This run uses the ASAP7 PDK with modified .lib files. The gates' delay, capacitance and power values were changed, so the results differ from those of the original ASAP7. The other PDK files (.lef, .gds, wire RC) are unchanged.

File: config.mk
export PLATFORM = asap7
export DESIGN_NAME = board_mem_arbiter
export DESIGN_NICKNAME = d
export VERILOG_FILES = /design/src/rtl/board_arb_pkg.sv /design/src/rtl/board_clear_seq.sv /design/src/rtl/board_mem_arbiter.sv
export SDC_FILE = /design/constraint.sdc
export NUM_CORES = 1
export LEC_CHECK = 0
export CAP_MARGIN = 25
export CORE_MARGIN = 2
export CORE_UTILIZATION = 45
export CORNER = TC
export CTS_CLUSTER_SIZE = 16
export DETAILED_ROUTE_END_ITERATION = 10
export DONT_BUFFER_PORTS = 1
export GPL_TIMING_DRIVEN = 0
export HOLD_SLACK_MARGIN = 2.0
export MAX_ROUTING_LAYER = M5
export PLACE_DENSITY_LB_ADDON = 0.12
export SLEW_MARGIN = 25
export SYNTH_ARGS = -nofsm -noshare
export SYNTH_HDL_FRONTEND = slang
export SYNTH_HIERARCHICAL = 1
export SYNTH_MINIMUM_KEEP_SIZE = 0
export SYNTH_SLANG_ARGS = --single-unit
export TC_NLDM_LIB_FILES = /design/modified/asap7sc7p5t_AO_RVT_TT_nldm_211120.lib /design/modified/asap7sc7p5t_INVBUF_RVT_TT_nldm_220122.lib /design/modified/asap7sc7p5t_OA_RVT_TT_nldm_211120.lib /design/modified/asap7sc7p5t_SIMPLE_RVT_TT_nldm_211120.lib /design/modified/asap7sc7p5t_SEQ_RVT_TT_nldm_220123.lib
export TNS_END_PERCENT = 50
File: constraint.sdc
# times in ps, capacitances in fF
create_clock -name pclk -period 300 [get_ports pclk]
set_clock_uncertainty 15 [all_clocks]
set_input_delay 45 -clock pclk [delete_from_list [all_inputs] [get_ports pclk]]
set_output_delay 45 -clock pclk [all_outputs]
set_load 0.5 [all_outputs]
File: src/rtl/board_arb_pkg.sv
// board_arb_pkg: shared types and constants for the board RAM arbiter.
package board_arb_pkg;

    typedef enum logic {
        IDLE  = 1'b0,
        CLEAR = 1'b1
    } arb_state_e;

    localparam int BOARD_DEPTH = 200;
    localparam int CELL_W      = 3;
    localparam logic [CELL_W-1:0] CELL_EMPTY = '0;

endpackage

File: src/rtl/board_clear_seq.sv
// board_clear_seq: walks the clear pointer over the board, one cell per blanking cycle.
module board_clear_seq #(
    parameter int ADDR_W = 8,
    parameter int DEPTH  = 200
) (
    input  logic              pclk,
    input  logic              rstn,
    input  logic              start,
    input  logic              active,
    input  logic              disp_en,
    output logic              adv,
    output logic              done,
    output logic [ADDR_W-1:0] clr_ptr
);

    logic [ADDR_W-1:0] clr_ptr_d, clr_ptr_q;

    always_comb begin
        adv       = active && !disp_en;
        done      = adv && (clr_ptr_q == ADDR_W'(DEPTH - 1));
        clr_ptr_d = (start || done) ? '0 : adv ? clr_ptr_q + ADDR_W'(1) : clr_ptr_q;
    end

    always_ff @(posedge pclk or negedge rstn) begin
        if (!rstn) clr_ptr_q <= '0;
        else       clr_ptr_q <= clr_ptr_d;
    end

    assign clr_ptr = clr_ptr_q;

endmodule

File: src/rtl/board_mem_arbiter.sv
// board_mem_arbiter: shares one board RAM port between display, clear sequencer and engine.
// Optional stall counter output when BOARD_ARB_STATS_EN is defined.
module board_mem_arbiter
    import board_arb_pkg::*;
#(
    parameter int ADDR_W = 8,
    parameter int DATA_W = CELL_W,
    parameter int DEPTH  = BOARD_DEPTH
) (
    input  logic              pclk,
    input  logic              rstn,
    input  logic              disp_en,
    input  logic [ADDR_W-1:0] disp_addr,
    output logic [DATA_W-1:0] disp_rdata,
    input  logic              eng_req,
    input  logic              eng_we,
    input  logic [ADDR_W-1:0] eng_addr,
    input  logic [DATA_W-1:0] eng_wdata,
    output logic              eng_gnt,
    output logic              eng_rvalid,
    output logic [DATA_W-1:0] eng_rdata,
    input  logic              clr_req,
    output logic              clr_busy,
    output logic              mem_en,
    output logic              mem_we,
    output logic [ADDR_W-1:0] mem_addr,
    output logic [DATA_W-1:0] mem_wdata,
    input  logic [DATA_W-1:0] mem_rdata
`ifdef BOARD_ARB_STATS_EN
    ,
    output logic [15:0]       stall_cnt
`endif
);

    arb_state_e        state_d, state_q;
    logic              clr_start, clr_adv, clr_done;
    logic [ADDR_W-1:0] clr_ptr;
    logic              g_clr, g_eng;
    logic              disp_rd_d, disp_rd_q, eng_rd_d, eng_rd_q;
    logic [DATA_W-1:0] disp_hold_d, disp_hold_q, eng_hold_d, eng_hold_q;

    board_clear_seq #(.ADDR_W(ADDR_W), .DEPTH(DEPTH)) u_clr (
        .pclk    (pclk),
        .rstn    (rstn),
        .start   (clr_start),
        .active  (state_q == CLEAR),
        .disp_en (disp_en),
        .adv     (clr_adv),
        .done    (clr_done),
        .clr_ptr (clr_ptr)
    );

    always_ff @(posedge pclk or negedge rstn) begin
        if (!rstn) state_q <= IDLE;
        else       state_q <= state_d;
    end

    always_comb begin
        clr_start = (state_q == IDLE) && clr_req;
        state_d   = clr_start ? CLEAR : clr_done ? IDLE : state_q;
    end

    // Outputs are forced low while rstn is asserted so the RAM sees no access during reset.
    always_comb begin
        g_clr     = !disp_en && (state_q == CLEAR);
        g_eng     = !disp_en && (state_q == IDLE) && eng_req && !clr_req;
        eng_gnt   = rstn && g_eng;
        clr_busy  = state_q == CLEAR;
        mem_en    = rstn && (disp_en || clr_adv || g_eng);
        mem_we    = rstn && (clr_adv || (g_eng && eng_we));
        mem_addr  = !rstn ? '0 : disp_en ? disp_addr : g_clr ? clr_ptr : g_eng ? eng_addr : '0;
        mem_wdata = (rstn && g_eng) ? eng_wdata : DATA_W'(CELL_EMPTY);
    end

    always_comb begin
        disp_rd_d   = disp_en;
        eng_rd_d    = g_eng && !eng_we;
        disp_rdata  = disp_rd_q ? mem_rdata : disp_hold_q;
        eng_rvalid  = eng_rd_q;
        eng_rdata   = eng_rd_q ? mem_rdata : eng_hold_q;
        disp_hold_d = disp_rdata;
        eng_hold_d  = eng_rdata;
    end

    always_ff @(posedge pclk or negedge rstn) begin
        if (!rstn) begin
            disp_rd_q   <= 1'b0;
            eng_rd_q    <= 1'b0;
            disp_hold_q <= '0;
            eng_hold_q  <= '0;
        end else begin
            disp_rd_q   <= disp_rd_d;
            eng_rd_q    <= eng_rd_d;
            disp_hold_q <= disp_hold_d;
            eng_hold_q  <= eng_hold_d;
        end
    end

`ifdef BOARD_ARB_STATS_EN
    logic [15:0] stall_cnt_d, stall_cnt_q;

    always_comb begin
        stall_cnt_d = clr_start ? '0
                    : (eng_req && !g_eng && stall_cnt_q != 16'hFFFF) ? stall_cnt_q + 16'd1
                    : stall_cnt_q;
    end

    always_ff @(posedge pclk or negedge rstn) begin
        if (!rstn) stall_cnt_q <= '0;
        else       stall_cnt_q <= stall_cnt_d;
    end

    assign stall_cnt = stall_cnt_q;
`endif

endmodule
File: asap7_excerpts/config.mk
# Excerpt of asap7/config.mk
# A value set with ?= is a default, which the design's own settings replace.
export DONT_USE_CELLS          = *x1p*_ASAP7* *xp*_ASAP7*
export DONT_USE_CELLS          += SDF* ICG*
export IO_PLACER_H             ?= M4
export IO_PLACER_V             ?= M5
export MIN_ROUTING_LAYER       ?= M2
export MIN_CLK_ROUTING_LAYER   ?= M4
export MAX_ROUTING_LAYER       ?= M7
File: asap7_excerpts/tech.lef
# Excerpt of asap7/lef/asap7_tech_1x_201209.lef
LAYER M1
  TYPE ROUTING ;
  DIRECTION VERTICAL ;
  PITCH 0.036 ;
  WIDTH 0.018 ;
END M1
LAYER M2
  TYPE ROUTING ;
  DIRECTION HORIZONTAL ;
  WIDTH 0.018 ;
  PITCH 0.045 0.036 ;
END M2
LAYER M3
  TYPE ROUTING ;
  DIRECTION VERTICAL ;
  PITCH 0.036 ;
  WIDTH 0.018 ;
END M3
LAYER M4
  TYPE ROUTING ;
  DIRECTION HORIZONTAL ;
  PITCH 0.048 ;
  WIDTH 0.024 ;
END M4
LAYER M5
  TYPE ROUTING ;
  DIRECTION VERTICAL ;
  PITCH 0.048 ;
  WIDTH 0.024 ;
END M5
LAYER M6
  TYPE ROUTING ;
  DIRECTION HORIZONTAL ;
  PITCH 0.064 ;
  WIDTH 0.032 ;
END M6
LAYER M7
  TYPE ROUTING ;
  DIRECTION VERTICAL ;
  PITCH 0.064 ;
  WIDTH 0.032 ;
  TYPE ROUTING ;
  DIRECTION VERTICAL ;
END M7
# Excerpt of asap7/lef/asap7sc7p5t_28_R_1x_220121a.lef
SITE asap7sc7p5t
  CLASS CORE ;
  SIZE 0.054 BY 0.270 ;
END asap7sc7p5t
File: asap7_excerpts/setRC.tcl
# Excerpt of asap7/setRC.tcl
# kohm/um and fF/um, for estimates until the routed wires are extracted.
set_layer_rc -layer M2 -resistance 4.62311E-02 -capacitance 1.84542E-01
set_layer_rc -layer M3 -resistance 3.63251E-02 -capacitance 1.53955E-01
set_layer_rc -layer M4 -resistance 2.03083E-02 -capacitance 1.89434E-01
set_layer_rc -layer M5 -resistance 1.93005E-02 -capacitance 1.71593E-01
set_layer_rc -layer M6 -resistance 1.18619E-02 -capacitance 1.76146E-01
set_layer_rc -layer M7 -resistance 1.25311E-02 -capacitance 1.47030E-01
set_wire_rc -signal -resistance 3.23151E-02 -capacitance 1.73323E-01
set_wire_rc -clock -resistance 5.13971E-02 -capacitance 1.44549E-01
File: asap7_excerpts/modified/cells.lib
/* modified .lib: these are not the original PDK's values */
/* Excerpt of the modified library that the flow read. It holds, for a selection of cell families,
   the type with the most total area after synthesis (run 1). Some cells of the worst setup path
   after layout (run 1) are included. Delay tables are given for some arcs of that path, cut to the
   rows and columns near its slews and loads. Further tables are examples, with their first few
   index points only. All files have the units and conditions of the first. Everything else is left
   out. */
/* /design/modified/asap7sc7p5t_AO_RVT_TT_nldm_211120.lib (modified) */
library (asap7sc7p5t_AO_RVT_TT_nldm_211120) {
  delay_model : table_lookup;
  capacitive_load_unit (1,ff);
  leakage_power_unit : "1pW";
  time_unit : "1ps";
  voltage_unit : "1V";
  input_threshold_pct_fall : 50;
  input_threshold_pct_rise : 50;
  nom_voltage : 0.7;
  output_threshold_pct_fall : 50;
  output_threshold_pct_rise : 50;
  slew_lower_threshold_pct_fall : 10;
  slew_lower_threshold_pct_rise : 10;
  slew_upper_threshold_pct_fall : 90;
  slew_upper_threshold_pct_rise : 90;
  lu_table_template (delay_template_7x7_x1) {
    variable_1 : input_net_transition;
    variable_2 : total_output_net_capacitance;
  }
  power_lut_template (power_template_7x7_x1) {
    variable_1 : input_transition_time;
    variable_2 : total_output_net_capacitance;
  }
  cell (AO222x2_ASAP7_75t_R) {
    area : 0.17496;
    leakage_power () {
      value : 217.405;
    }
    pin (Y) {
      direction : output;
      function : "(A1 * A2) + (B1 * B2) + (C1 * C2)";
      timing () {
        related_pin : "A1";
        timing_sense : positive_unate;
        timing_type : combinational;
        cell_rise (delay_template_7x7_x1) {
          index_1 ("5, 10, 20");
          index_2 ("1.44, 2.88");
          values ( \
            "19.8021, 22.9159", \
            "20.923, 24.0341", \
            "23.3911, 26.4955" \
          );
        }
      }
      internal_power () {
        related_pin : "C2";
        when : "(!A1 * !A2 * !B1 * !B2 * C1)";
        rise_power (power_template_7x7_x1) {
          index_1 ("5, 10");
          index_2 ("1.44, 2.88, 5.76");
          values ( \
            "0.155054, 0.161761, 0.169415", \
            "0.153126, 0.159522, 0.167036" \
          );
        }
      }
    }
    pin (A1) {
      direction : input;
      capacitance : 0.493163;
    }
    pin (A2) {
      direction : input;
      capacitance : 0.463199;
    }
    pin (B1) {
      direction : input;
      capacitance : 0.489958;
    }
    pin (B2) {
      direction : input;
      capacitance : 0.449141;
    }
    pin (C1) {
      direction : input;
      capacitance : 0.53023;
    }
    pin (C2) {
      direction : input;
      capacitance : 0.491208;
    }
  }
}
/* /design/modified/asap7sc7p5t_INVBUF_RVT_TT_nldm_220122.lib (modified) */
library (asap7sc7p5t_INVBUF_RVT_TT_nldm_211120) {
  lu_table_template (delay_template_7x7_x1) {
    variable_1 : input_net_transition;
    variable_2 : total_output_net_capacitance;
  }
  cell (BUFx2_ASAP7_75t_R) {
    area : 0.0729;
    leakage_power () {
      value : 137.79;
    }
    pin (Y) {
      direction : output;
      function : "A";
      timing () {
        related_pin : "A";
        timing_sense : positive_unate;
        timing_type : combinational;
        cell_rise (delay_template_7x7_x1) {
          index_1 ("5, 10");
          index_2 ("1.44, 2.88, 5.76");
          values ( \
            "15.9394, 19.0601, 24.6836", \
            "17.6125, 20.6677, 26.3942" \
          );
        }
      }
    }
    pin (A) {
      direction : input;
      capacitance : 0.502222;
    }
  }
  cell (INVx1_ASAP7_75t_R) {
    area : 0.04374;
    leakage_power () {
      value : 33.7648;
    }
    pin (Y) {
      direction : output;
      function : "!A";
    }
    pin (A) {
      direction : input;
      capacitance : 0.440149;
    }
  }
  cell (INVx3_ASAP7_75t_R) {
    area : 0.0729;
    pin (Y) {
      direction : output;
      function : "!A";
      timing () {
        related_pin : "A";
        timing_sense : negative_unate;
        timing_type : combinational;
        cell_fall (delay_template_7x7_x1) {
          index_1 ("40, 80");
          index_2 ("5.76, 11.52");
          values ( \
            "22.3889, 31.5374", \
            "29.9386, 42.5881" \
          );
        }
      }
    }
    pin (A) {
      direction : input;
      capacitance : 1.25447;
    }
  }
}
/* /design/modified/asap7sc7p5t_OA_RVT_TT_nldm_211120.lib (modified) */
library (asap7sc7p5t_OA_RVT_TT_nldm_211120) {
  lu_table_template (delay_template_7x7_x1) {
    variable_1 : input_net_transition;
    variable_2 : total_output_net_capacitance;
  }
  power_lut_template (power_template_7x7_x1) {
    variable_1 : input_transition_time;
    variable_2 : total_output_net_capacitance;
  }
  cell (OA21x2_ASAP7_75t_R) {
    area : 0.10206;
    leakage_power () {
      value : 177.822;
    }
    pin (Y) {
      direction : output;
      function : "(A1 * B) + (A2 * B)";
      timing () {
        related_pin : "A2";
        timing_sense : positive_unate;
        timing_type : combinational;
        cell_fall (delay_template_7x7_x1) {
          index_1 ("5, 10");
          index_2 ("1.44, 2.88");
          values ( \
            "25.6496, 29.3791", \
            "27.1218, 30.8635" \
          );
        }
      }
      internal_power () {
        related_pin : "B";
        when : "(!A1 * A2)";
        rise_power (power_template_7x7_x1) {
          index_1 ("5, 10");
          index_2 ("1.44, 2.88, 5.76");
          values ( \
            "0.0943976, 0.0989593, 0.103588", \
            "0.0923852, 0.0968094, 0.101556" \
          );
        }
      }
    }
    pin (A1) {
      direction : input;
      capacitance : 0.554684;
    }
    pin (A2) {
      direction : input;
      capacitance : 0.584891;
    }
    pin (B) {
      direction : input;
      capacitance : 0.572654;
    }
  }
}
/* /design/modified/asap7sc7p5t_SIMPLE_RVT_TT_nldm_211120.lib (modified) */
library (asap7sc7p5t_SIMPLE_RVT_TT_nldm_211120) {
  lu_table_template (delay_template_7x7_x1) {
    variable_1 : input_net_transition;
    variable_2 : total_output_net_capacitance;
  }
  cell (AND2x2_ASAP7_75t_R) {
    area : 0.08748;
    pin (Y) {
      direction : output;
      function : "(A * B)";
      timing () {
        related_pin : "A";
        timing_sense : positive_unate;
        timing_type : combinational;
        cell_fall (delay_template_7x7_x1) {
          index_1 ("20, 40, 80");
          index_2 ("1.44, 2.88");
          values ( \
            "19.0647, 21.3986", \
            "24.0451, 26.4463", \
            "31.5072, 34.0855" \
          );
        }
      }
    }
    pin (A) {
      direction : input;
      capacitance : 0.362494;
    }
    pin (B) {
      direction : input;
      capacitance : 0.394741;
    }
  }
  cell (AND3x1_ASAP7_75t_R) {
    area : 0.08748;
    leakage_power () {
      value : 102.775;
    }
    pin (Y) {
      direction : output;
      function : "(A * B * C)";
    }
    pin (A) {
      direction : input;
      capacitance : 0.442316;
    }
    pin (B) {
      direction : input;
      capacitance : 0.414761;
    }
    pin (C) {
      direction : input;
      capacitance : 0.414217;
    }
  }
  cell (NAND2x1_ASAP7_75t_R) {
    area : 0.08748;
    leakage_power () {
      value : 66.6019;
    }
    pin (Y) {
      direction : output;
      function : "(!A) + (!B)";
      timing () {
        related_pin : "A";
        timing_sense : negative_unate;
        timing_type : combinational;
        cell_rise (delay_template_7x7_x1) {
          index_1 ("5, 10");
          index_2 ("0.72, 1.44, 2.88");
          values ( \
            "8.30168, 10.673, 15.2982", \
            "9.674, 12.1232, 16.733" \
          );
        }
      }
    }
    pin (A) {
      direction : input;
      capacitance : 0.831754;
    }
    pin (B) {
      direction : input;
      capacitance : 0.831878;
    }
  }
  cell (NOR2x1_ASAP7_75t_R) {
    area : 0.08748;
    leakage_power () {
      value : 64.009;
    }
    pin (Y) {
      direction : output;
      function : "(!A * !B)";
      timing () {
        related_pin : "A";
        timing_sense : negative_unate;
        timing_type : combinational;
        cell_rise (delay_template_7x7_x1) {
          index_1 ("5, 10, 20");
          index_2 ("0.72, 1.44, 2.88");
          values ( \
            "6.93212, 9.02769, 13.156", \
            "8.05518, 10.1673, 14.3171", \
            "9.83828, 12.1885, 16.3605" \
          );
        }
      }
    }
    pin (A) {
      direction : input;
      capacitance : 0.86117;
    }
    pin (B) {
      direction : input;
      capacitance : 0.874775;
    }
  }
  cell (OR2x2_ASAP7_75t_R) {
    area : 0.08748;
    pin (Y) {
      direction : output;
      function : "(A) + (B)";
      timing () {
        related_pin : "B";
        timing_sense : positive_unate;
        timing_type : combinational;
        cell_fall (delay_template_7x7_x1) {
          index_1 ("5, 10, 20");
          index_2 ("1.44, 2.88");
          values ( \
            "22.058, 25.3947", \
            "23.3757, 26.6968", \
            "26.502, 29.8237" \
          );
        }
      }
    }
    pin (A) {
      direction : input;
      capacitance : 0.435777;
    }
    pin (B) {
      direction : input;
      capacitance : 0.447857;
    }
  }
  cell (OR3x1_ASAP7_75t_R) {
    area : 0.08748;
    leakage_power () {
      value : 108.665;
    }
    pin (Y) {
      direction : output;
      function : "(A) + (B) + (C)";
    }
    pin (A) {
      direction : input;
      capacitance : 0.508698;
    }
    pin (B) {
      direction : input;
      capacitance : 0.475633;
    }
    pin (C) {
      direction : input;
      capacitance : 0.475879;
    }
  }
  cell (TIEHIx1_ASAP7_75t_R) {
    area : 0.04374;
    leakage_power () {
      value : 0.84176;
    }
    pin (H) {
      direction : output;
      function : "1";
    }
  }
  cell (XNOR2x2_ASAP7_75t_R) {
    area : 0.16038;
    leakage_power () {
      value : 290.941;
    }
    pin (Y) {
      direction : output;
      function : "(A * B) + (!A * !B)";
      timing () {
        related_pin : "A";
        timing_sense : positive_unate;
        timing_type : combinational;
        when : "B";
        cell_rise (delay_template_7x7_x1) {
          index_1 ("5, 10, 20");
          index_2 ("1.44, 2.88");
          values ( \
            "25.9192, 30.2934", \
            "27.2858, 31.6594", \
            "29.9467, 34.3058" \
          );
        }
      }
    }
    pin (A) {
      direction : input;
      capacitance : 0.81703;
    }
    pin (B) {
      direction : input;
      capacitance : 0.789892;
    }
  }
}
/* /design/modified/asap7sc7p5t_SEQ_RVT_TT_nldm_220123.lib (modified) */
library (asap7sc7p5t_SEQ_RVT_TT_nldm_220123) {
  lu_table_template (delay_template_7x7) {
    variable_1 : input_net_transition;
    variable_2 : total_output_net_capacitance;
  }
  power_lut_template (passive_power_template_7x1) {
    variable_1 : input_transition_time;
  }
  cell (DFFASRHQNx1_ASAP7_75t_R) {
    area : 0.37908;
    leakage_power () {
      value : 216.416;
    }
    pin (QN) {
      direction : output;
      function : "IQN";
      timing () {
        related_pin : "CLK";
        timing_sense : non_unate;
        timing_type : rising_edge;
        cell_rise (delay_template_7x7) {
          index_1 ("10, 20, 40");
          index_2 ("2.88, 5.76");
          values ( \
            "65.3958, 79.2216", \
            "68.692, 82.5131", \
            "74.1546, 87.9796" \
          );
        }
      }
    }
    pin (CLK) {
      direction : input;
      capacitance : 0.407351;
      internal_power () {
        when : "(!D * !RESETN * !SETN * !QN)";
        rise_power (passive_power_template_7x1) {
          index_1 ("5, 10");
          values ( \
            "0.18958, 0.187517" \
          );
        }
      }
    }
    pin (D) {
      direction : input;
      capacitance : 0.494278;
    }
    pin (RESETN) {
      direction : input;
      capacitance : 0.651015;
    }
    pin (SETN) {
      direction : input;
      capacitance : 0.949916;
    }
    ff (IQN,IQNN) {
      clear : "!SETN";
      clocked_on : "CLK";
      next_state : "!D";
      preset : "!RESETN";
    }
  }
}
Results with the modified .lib:
======== Yosys cells after proc, flatten, opt, wreduce, memory -nomap -nowiden ========
Cells that the tools add are included.
operators by class
  reduce and logical (&&, ||, !) cells .... 20
  bitwise logic cells ..................... 1
  eq/ne operators ......................... 1
  multiplexer cells ....................... 11
  add/sub/neg operators ................... 1
operators with widths
  kind                                                            count
  8-bit 2-to-1 mux                                                6
  1-bit logical AND                                               11
  3-bit 2-to-1 mux                                                3
  8-bit by 1-bit adder with 8-bit output (second input constant)  1
  8-bit == test (second input constant)                           1
  1-bit logical OR                                                4
  2-bit nonzero test                                              2
  1-bit logical NOT                                               3
  1-bit 2-to-1 mux                                                2
  1-bit inverter                                                  1
word-level totals
  input port bits ......................... 28
  register bits ........................... 17
  word-level logic and storage cells ...... 40
  output and inout port bits .............. 22

======== Depth between registers and ports, before layout ========
Gate-level depths: netlist (run 1).
  word-level depth ........................ 8
  gate-level depth with buffers ........... 6
  mapped depth without buffers ............ 5

======== By module ========
The synthesis (run 1) kept the hierarchy.
modules (own cells, without submodules)
  module             times used  cells an instance  area an instance (µm²)  sequential area each (µm²)
  board_mem_arbiter  1           53                 8.223                   3.412
  board_clear_seq    1           60                 8.092                   3.033

======== Worst setup path after synthesis (run 1) ========
No wires, ideal clock.
  kind .................................... register -> register
  start point ............................. reg state_q, in the netlist clr_busy
  end point ............................... reg u_clr.clr_ptr_q[5], in the netlist u_clr/clr_ptr[5]
  cell stages (with the launch flop) ...... 7
  path buffers ............................ 1
  data required time ...................... 277.6 ps
  setup slack ............................. 75.7 ps
  arrival time ............................ 201.9 ps
  setup time .............................. 7.4 ps
  period minus slack after synthesis ...... 224.3 ps
  cell sequence ........................... DFFASRHQNx1 -> INVx3 -> INVx1 -> OA21x2 -> OR5x1 -> AND3x1 -> BUFx3
between the ends
  word-level cells in the longest chain between the ends .. 4
  elaborated cells between the ends (all ways) .. 7
  those cells by class .................... mux: 1; bitwise: 1; reduce/logical: 5
RTL lines
  what                                                           line                                            text
  from (decl)                                                    board_mem_arbiter.sv:35                         arb_state_e state_d, state_q;
  from (signal assigned)                                         board_mem_arbiter.sv:55                         else state_q <= state_d;
  1-bit logical AND / 1-bit inverter (equally long branches)     board_clear_seq.sv:19, board_mem_arbiter.sv:59
  1-bit logical AND, on equally long branches                    board_clear_seq.sv:20, board_mem_arbiter.sv:59
  1-bit logical OR                                               board_clear_seq.sv:21                           clr_ptr_d = (start || done) ? '0 : adv ? clr_ptr_q + ADDR_W'(1) : clr_ptr_q;
  8-bit 2-to-1 mux / 2-bit nonzero test (equally long branches)  --
  to (signal assigned)                                           board_clear_seq.sv:26                           else clr_ptr_q <= clr_ptr_d;
  to (decl)                                                      board_clear_seq.sv:16                           logic [ADDR_W-1:0] clr_ptr_d, clr_ptr_q;
Several ways; a longest one is shown, not always the timed one.
A chain may end at the register's enable or synchronous reset.

======== Final worst setup path (run 1) ========
  start point ............................. reg state_q, in the netlist clr_busy
  end point ............................... out mem_en
between the ends
  elaborated cells between the ends (all ways) .. 8
  those cells by class .................... bitwise: 1; reduce/logical: 7
RTL lines
  what                           line                     text
  1-bit logical AND              board_clear_seq.sv:19    adv = active && !disp_en;
  net clr_adv                    board_mem_arbiter.sv:36  logic clr_start, clr_adv, clr_done;
  1-bit logical OR (2 in a row)  board_mem_arbiter.sv:69  mem_en = rstn && (disp_en || clr_adv || g_eng);
  1-bit logical AND              board_mem_arbiter.sv:69
  to (decl)                      board_mem_arbiter.sv:24  output logic mem_en,
The timed path passes the listed nets, and every way through them passes these cells.

======== The excerpt's cells in the synthesized netlist (run 1) ========
cells by type
  library cell      count  total area (µm²)
  DFFASRHQNx1       17     6.444
  AO222x2           8      1.400
  OA21x2            9      0.919
  AND3x1            9      0.787
  AND2x2            8      0.700
  NAND2x1           7      0.612
  INVx1             10     0.437
  BUFx2             5      0.364
  OR3x1             4      0.350
  XNOR2x2           2      0.321
  NOR2x1            2      0.175
  OR2x2             1      0.087
  TIEHIx1           2      0.087
  INVx3             1      0.073
  other types (13)  28     3.558
  all cells         113    16.315

======== Worst setup path after layout (run 1), arc by arc ========
Loads are pin plus wire capacitance. Wire resistance can move a delay away from a plain table lookup.
start of the path
  kind .................................... register -> output
  launch clock arrival .................... 40.2 ps
arc by arc
  library cell  pins     transitions  input wire delay (ps)  input transition (ps)  fanout  load capacitance (fF)  cell delay (ps)  output arrival (ps)
  DFFASRHQNx1   CLK->QN  rise->rise   0.0                    27.0                   4       3.01                   71.1             111.4
  INVx3         A->Y     rise->fall   0.2                    40.1                   10      6.51                   23.2             134.8
  AND2x2        A->Y     fall->fall   0.4                    27.9                   2       1.20                   20.6             155.8
  OR2x2         B->Y     fall->fall   0.1                    7.1                    1       0.66                   20.8             176.7
  OA21x2        A2->Y    fall->fall   0.1                    8.2                    1       0.85                   25.1             201.8
at the end point
  arrival time ............................ 201.9 ps
  data required time ...................... 240.0 ps
  setup slack ............................. 38.1 ps

Results with the modified .lib:
==> metrics.yaml, run 1 <==
outcome: "completed"
cp_top_family: "flip-flops"
core_area_um2: 33.7
synth_area_leader_cell: "DFFASRHQNx1"
top_usage_layer: "M2"
initial_core_util: 0.484
dr.pass1.iters: 2
start_kind: "flop"
fp-row-count: 21
syn_inst: 113
dieArea_um2: 100
die_y_um: 10.0
grt_pass1_wl_um: 549
power.total_mw: 0.170
ant_nets: 0
multi_input_area_um2: 8.09
drc_errors: 0
maxCapViolations: 0
numCtsBuffers: 3
io_buffers: 0
use_m3: 0.0628
cp.buffers_inverters: 1
layout_commonest_cell: "BUFx2"
root_buffer: "BUFx2"
yosysWarningCount: 33
syn2layout_area_growth_pct: 18.2
grt_pass1_vias: 1038
wirelength_um: 369
clk_path_buf_depth: 2
required_ps: 240
diodes: 0
cp_max_fo: 10
ir_drop_mv: 2.58
clk_latency_ps: 40
seqCellArea_um2: 6.44
fmax_mhz: 3820
cp_slowest_stage_delay_ps: 71
syn_avg_cell_area_um2: 0.144
cts_setup_buffers: 0
yosysSeqAreaShare: 0.395
cts.sinks: 17
die_x_um: 10.0
synth.area.top_cells: "DFFASRHQNx1, AO222x2, OA21x2, AND3x1, AND2x2"
period_needed_ps: 262
p_per_area_mw_per_mm2: 8830
cts_tree: "built"
reg2reg_depth: 6
rsz0062_at_grt: "false"
crit_cells: 4
leakage_nw: 12.2
slew_violations: 0
path_cells: "INVx3, AND2x2, OR2x2, OA21x2"
reg2reg_slack_ps: 60
mappedNetlistArea_um2: 16.3
worst_pin_slew_ps: 62.0
dp_hpwl_um: 299
synth-seq-cells: 17
setup_viol: 0
grt_max_degree: 18
hold_class: "in -> reg"
grt_usage: 0.0563
arrival_ps: 202
wl_per_cell_um: 1.99
hold_viol: 0
vias_per_cell: 6.19
vias: 1145
tns_ps: 0
m2_usage: 0.104
grt_overflow: 0
io_pins: 50
crit_type: "reg -> out"
grtUsagem4: 0.0296
drive_gt1_frac: 0.469
final.period_utilization: 0.873
layout_common_cells: "BUFx2, DFFASRHQNx1, TIEHIx1"
fill_cells: 194
h-tree-depth: 1
nets: 172
gp_congestion: 0.588
relSlewSlack: 0.806
drtIter0Drc: 27
yosys.area.top_type_share: 0.395
path_clk_slew_ps: 27
synth.distinct_cells: 27
crit_path_end_kind: "output pin"
slowest_stage: "DFFASRHQNx1"
hold_depth: 3
[area by class of cell]
| cell class | instances | share of cell area |
|---|---|---|
| plain buffers | 9 | 0.0431 |
| well taps | 42 | 0.0635 |
| multi-input cells | 68 | 0.420 |
| clock buffers | 3 | 0.0113 |
| tie cells | 17 | 0.0385 |
| repair buffers | 11 | 0.0416 |
| inverters | 17 | 0.0446 |
| flip-flops and latches | 17 | 0.334 |
| clock inverters | 1 | 0.00378 |
[registers in the layout (all words and copies together), names as in the netlist]
register,count
eng_hold_q,3
disp_rd_q,1
disp_hold_q,3
eng_rvalid,1
clr_busy,1
u_clr/clr_ptr,8
[cell families (layout without fill, tap and decap cells)]
logic type      count (synthesis)  count (layout)  synth area share
compound gates                 26              26             0.223
xor+xnor                        2               2            0.0197
buf+inv                        26              41             0.104
flops                          17              17             0.395
other cells                     2              17           0.00536
simple gates                   40              40             0.254
[what timing repair did]
action / 4_1_cts / 5_1_grt
gates resized for setup: 0 / 0
hold buffers: 9 / 2
endpoints found under the hold margin: 26 / 6
[worst min-delay path: cells and delay by family]
kind,cells,cell delay (ps)
buf+inv,1,15
simple gates,2,22
[cells in the mapped netlist, drive strengths merged]
cell / count
AND3: 9
NOR2: 3
XNOR2: 2
OR5: 2
NAND2: 7
OR4: 1
OR2: 1
TIEHI: 2
AND2: 8
DFFASRHQN: 17
AO21: 4
OA21: 9
AO22: 1
AO222: 8
INV: 17
AND5: 2
OA211: 1
AND4: 2
AO31: 3
BUF: 9
NOR3: 1
OR3: 4
[final timing paths]
path                                    endpoint          start
worst max-delay path                      mem_en       clr_busy
worst max register to register  u_clr/clr_ptr[5]       clr_busy
min in group asynchronous          eng_hold_q[0]           rstn
worst min register to register     eng_hold_q[2]  eng_hold_q[2]
max in group asynchronous       u_clr/clr_ptr[6]           rstn
worst min-delay path                  eng_rvalid        eng_req
[metrics by stage]
stage,hold slack [ps],instances,setup slack [ps],utilization,cell area [µm²]
after floorplan,9.26,128,75.7,-,17.0
after global placement,9.75,170,65.4,0.540,18.2
final,8.79,185,38.1,0.573,19.3
after global routing,4.70,185,26.3,0.573,19.3
after detailed placement,9.74,170,64.6,0.540,18.2
after CTS,3.04,183,36.6,0.568,19.1
[where the power goes]
group	total (mW)	switching (mW)	internal [mW]
Sequential	0.0700	0.0166	0.0533
Combinational	0.0738	0.0334	0.0404
Clock	0.0266	0.0196	0.00706
[layer usage]
| metal | routed length (µm) | share of wire |
|---|---|---|
| M3 | 127 | 0.34 |
| M2 | 151 | 0.41 |
| M7 | 0 | 0 |
| M6 | 0 | 0 |
| M4 | 67 | 0.18 |
| M5 | 23 | 0.062 |
(Power assumes the default switching activity.)
==> run 2, diff against run 1 <==
CORE_MARGIN = unset   (was 2)
Results with the modified .lib:
==> metrics.yaml, run 2 (synthesis gave the netlist of run 1 again) <==
outcome: "completed"  # unchanged
h-tree-depth: 1  # unchanged
gp_congestion: 0.582  # was 0.588
sw_frac_of_total: 0.414  # was 0.409
dieArea_um2: 64.3  # was 100 µm²
cp_slowest_stage_delay_ps: 72  # was 71 ps
vias: 1152  # was 1,145
nets: 171  # was 172
syn2layout_area_growth_pct: 18.3  # was 18.2%
place_ws_ps: 65.6  # was 64.6 ps
grt_overflow: 0  # unchanged
m2Wirelength_um: 141  # was 151 µm
arrival_ps: 204  # was 202 ps
wl_m3_um: 136  # was 127 µm
path_clk_slew_ps: 29  # was 27 ps
core_area_um2: 35.6  # was 33.7 µm²
io_buffers: 0  # unchanged
intPower_mw: 0.101  # about the same
largest_register_ffs: 8  # unchanged
layout_common_cells: "BUFx2, DFFASRHQNx1, TIEHIx1"  # unchanged
dp_hpwl_um: 250  # was 299 µm
die_x_um: 8.02  # was 10.0 µm
grt_pass1_wl_um: 527  # was 549 µm
maxCapViolations: 0  # unchanged
holdBufCountCts: 10  # was 9
final.period_utilization: 0.880  # was 0.873
diodes: 0  # unchanged
io_pins: 50  # unchanged
hold_viol: 0  # unchanged
layout_setup_ws_ps: 35.9  # was 38.1 ps
hold_class: "in -> async"  # was in -> reg
ir_drop_mv: 2.18  # was 2.58 mV
postCtsResizedCells: 0  # unchanged
wirelength_um: 327  # was 369 µm
path_cells: "INVx3, AND3x1, BUFx6f, AO222x2"  # was INVx3, AND2x2, OR2x2, OA21x2
leakage_nw: 12.2  # about the same
drive_gt1_frac: 0.465  # was 0.469
initial_core_util: 0.458  # was 0.484
p_per_area_mw_per_mm2: 8930  # was 8830 mW/mm²
slew_violations: 0  # unchanged
dr.pass1.iters: 4  # was 2
cp_top_family: "flip-flops"  # unchanged
vias_per_cell: 6.19  # about the same
start_kind: "flop"  # unchanged
fmax_mhz: 3790  # was 3820 MHz
cp.buffers_inverters: 2  # was 1
cts_tree: "built"  # unchanged
drc_errors: 0  # unchanged
combPwrFrac: 0.431  # was 0.433
wl_m4_um: 31  # was 67 µm
crit_path_end_kind: "output pin"  # unchanged
cts_setup_buffers: 0  # unchanged
layout_commonest_cell: "BUFx2"  # unchanged
crit_type: "reg -> out"  # unchanged
pwr-share-clk: 0.165  # was 0.156
wl_per_cell_um: 1.76  # was 1.99 µm
slowest_stage: "DFFASRHQNx1"  # unchanged
clk_path_buf_depth: 2  # unchanged
grt_usage: 0.0820  # was 0.0563
period_needed_ps: 264  # was 262 ps
root_buffer: "BUFx2"  # unchanged
power_frac_seq: 0.404  # was 0.411
grt_pass1_vias: 1108  # was 1,038
tns_ps: 0  # unchanged
fp-row-count: 22  # was 21
cts.sinks: 17  # unchanged
clk_latency_ps: 41  # was 40 ps
die_y_um: 8.02  # was 10.0 µm
setup_viol: 0  # unchanged
worst_pin_slew_ps: 64.3  # was 62.0 ps
grt_max_degree: 18  # unchanged
cp_max_fo: 10  # unchanged
ant_nets: 0  # unchanged
numCtsBuffers: 3  # unchanged
p_switching_mw: 0.0713  # was 0.0696 mW
drtIter0Drc: 27  # unchanged
rsz0062_at_grt: "false"  # unchanged
required_ps: 240  # about the same
relSlewSlack: 0.799  # was 0.806
==> run 2: final cells by class <==
class	count	area, µm²
flip-flops and latches	17	6.44
multi-input cells	68	8.09
clock buffers	3	0.219
clock inverters	1	0.102
inverters	17	0.860
tie cells	17	0.744
well taps	44	1.28
plain buffers	9	0.831
fillers	201	16.3
repair buffers	10	0.729
==> run 2: metrics by stage <==
stage	cells	util	cell area [µm²]	total power, mW	hold slack [ps]
floorplan	128	-	17.0	0.133	9.26
global placement	172	0.513	18.3	0.141	9.72
detailed placement	172	0.513	18.3	0.142	9.72
CTS	186	0.542	19.3	0.174	3.95
global route	186	0.542	19.3	0.181	2.42
finish	186	0.542	19.3	0.172	4.26
==> run 2: worst paths after layout <==
path / startpoint / endpoint / slack [ps] / cells after the start
worst max-delay path: clr_busy / mem_addr[5] / 36 / 4
worst min-delay path: rstn / u_clr/clr_ptr[1] / 4 / 2
worst max register to register: clr_busy / u_clr/clr_ptr[5] / 59 / 6
worst min register to register: eng_hold_q[2] / eng_hold_q[2] / 47 / 2
max in group asynchronous: rstn / u_clr/clr_ptr[2] / 246 / 2
min in group pclk: eng_req / eng_rvalid / 8 / 3
==> run 2: power by group through the flow <==
stage	Sequential, mW	Clock (mW)	Combinational [mW]
5_1_grt	0.0708	0.0319	0.0785
4_1_cts	0.0697	0.0298	0.0742
3_3_place_gp	0.0710	0	0.0704
6_report	0.0696	0.0285	0.0742
2_1_floorplan	0.0691	0	0.0639
3_5_place_dp	0.0712	0	0.0704
==> run 2: layer usage <==
| layer | GRT usage | vias to the layer above | part of all wire |
|---|---|---|---|
| M4 | 0.0214 | 22 | 0.095 |
| M5 | 0.0271 | 0 | 0.052 |
| M3 | 0.110 | 69 | 0.42 |
| M6 | - | 0 | 0 |
| M2 | 0.152 | 623 | 0.43 |
| M7 | - | - | 0 |
| M1 | - | 438 | - |
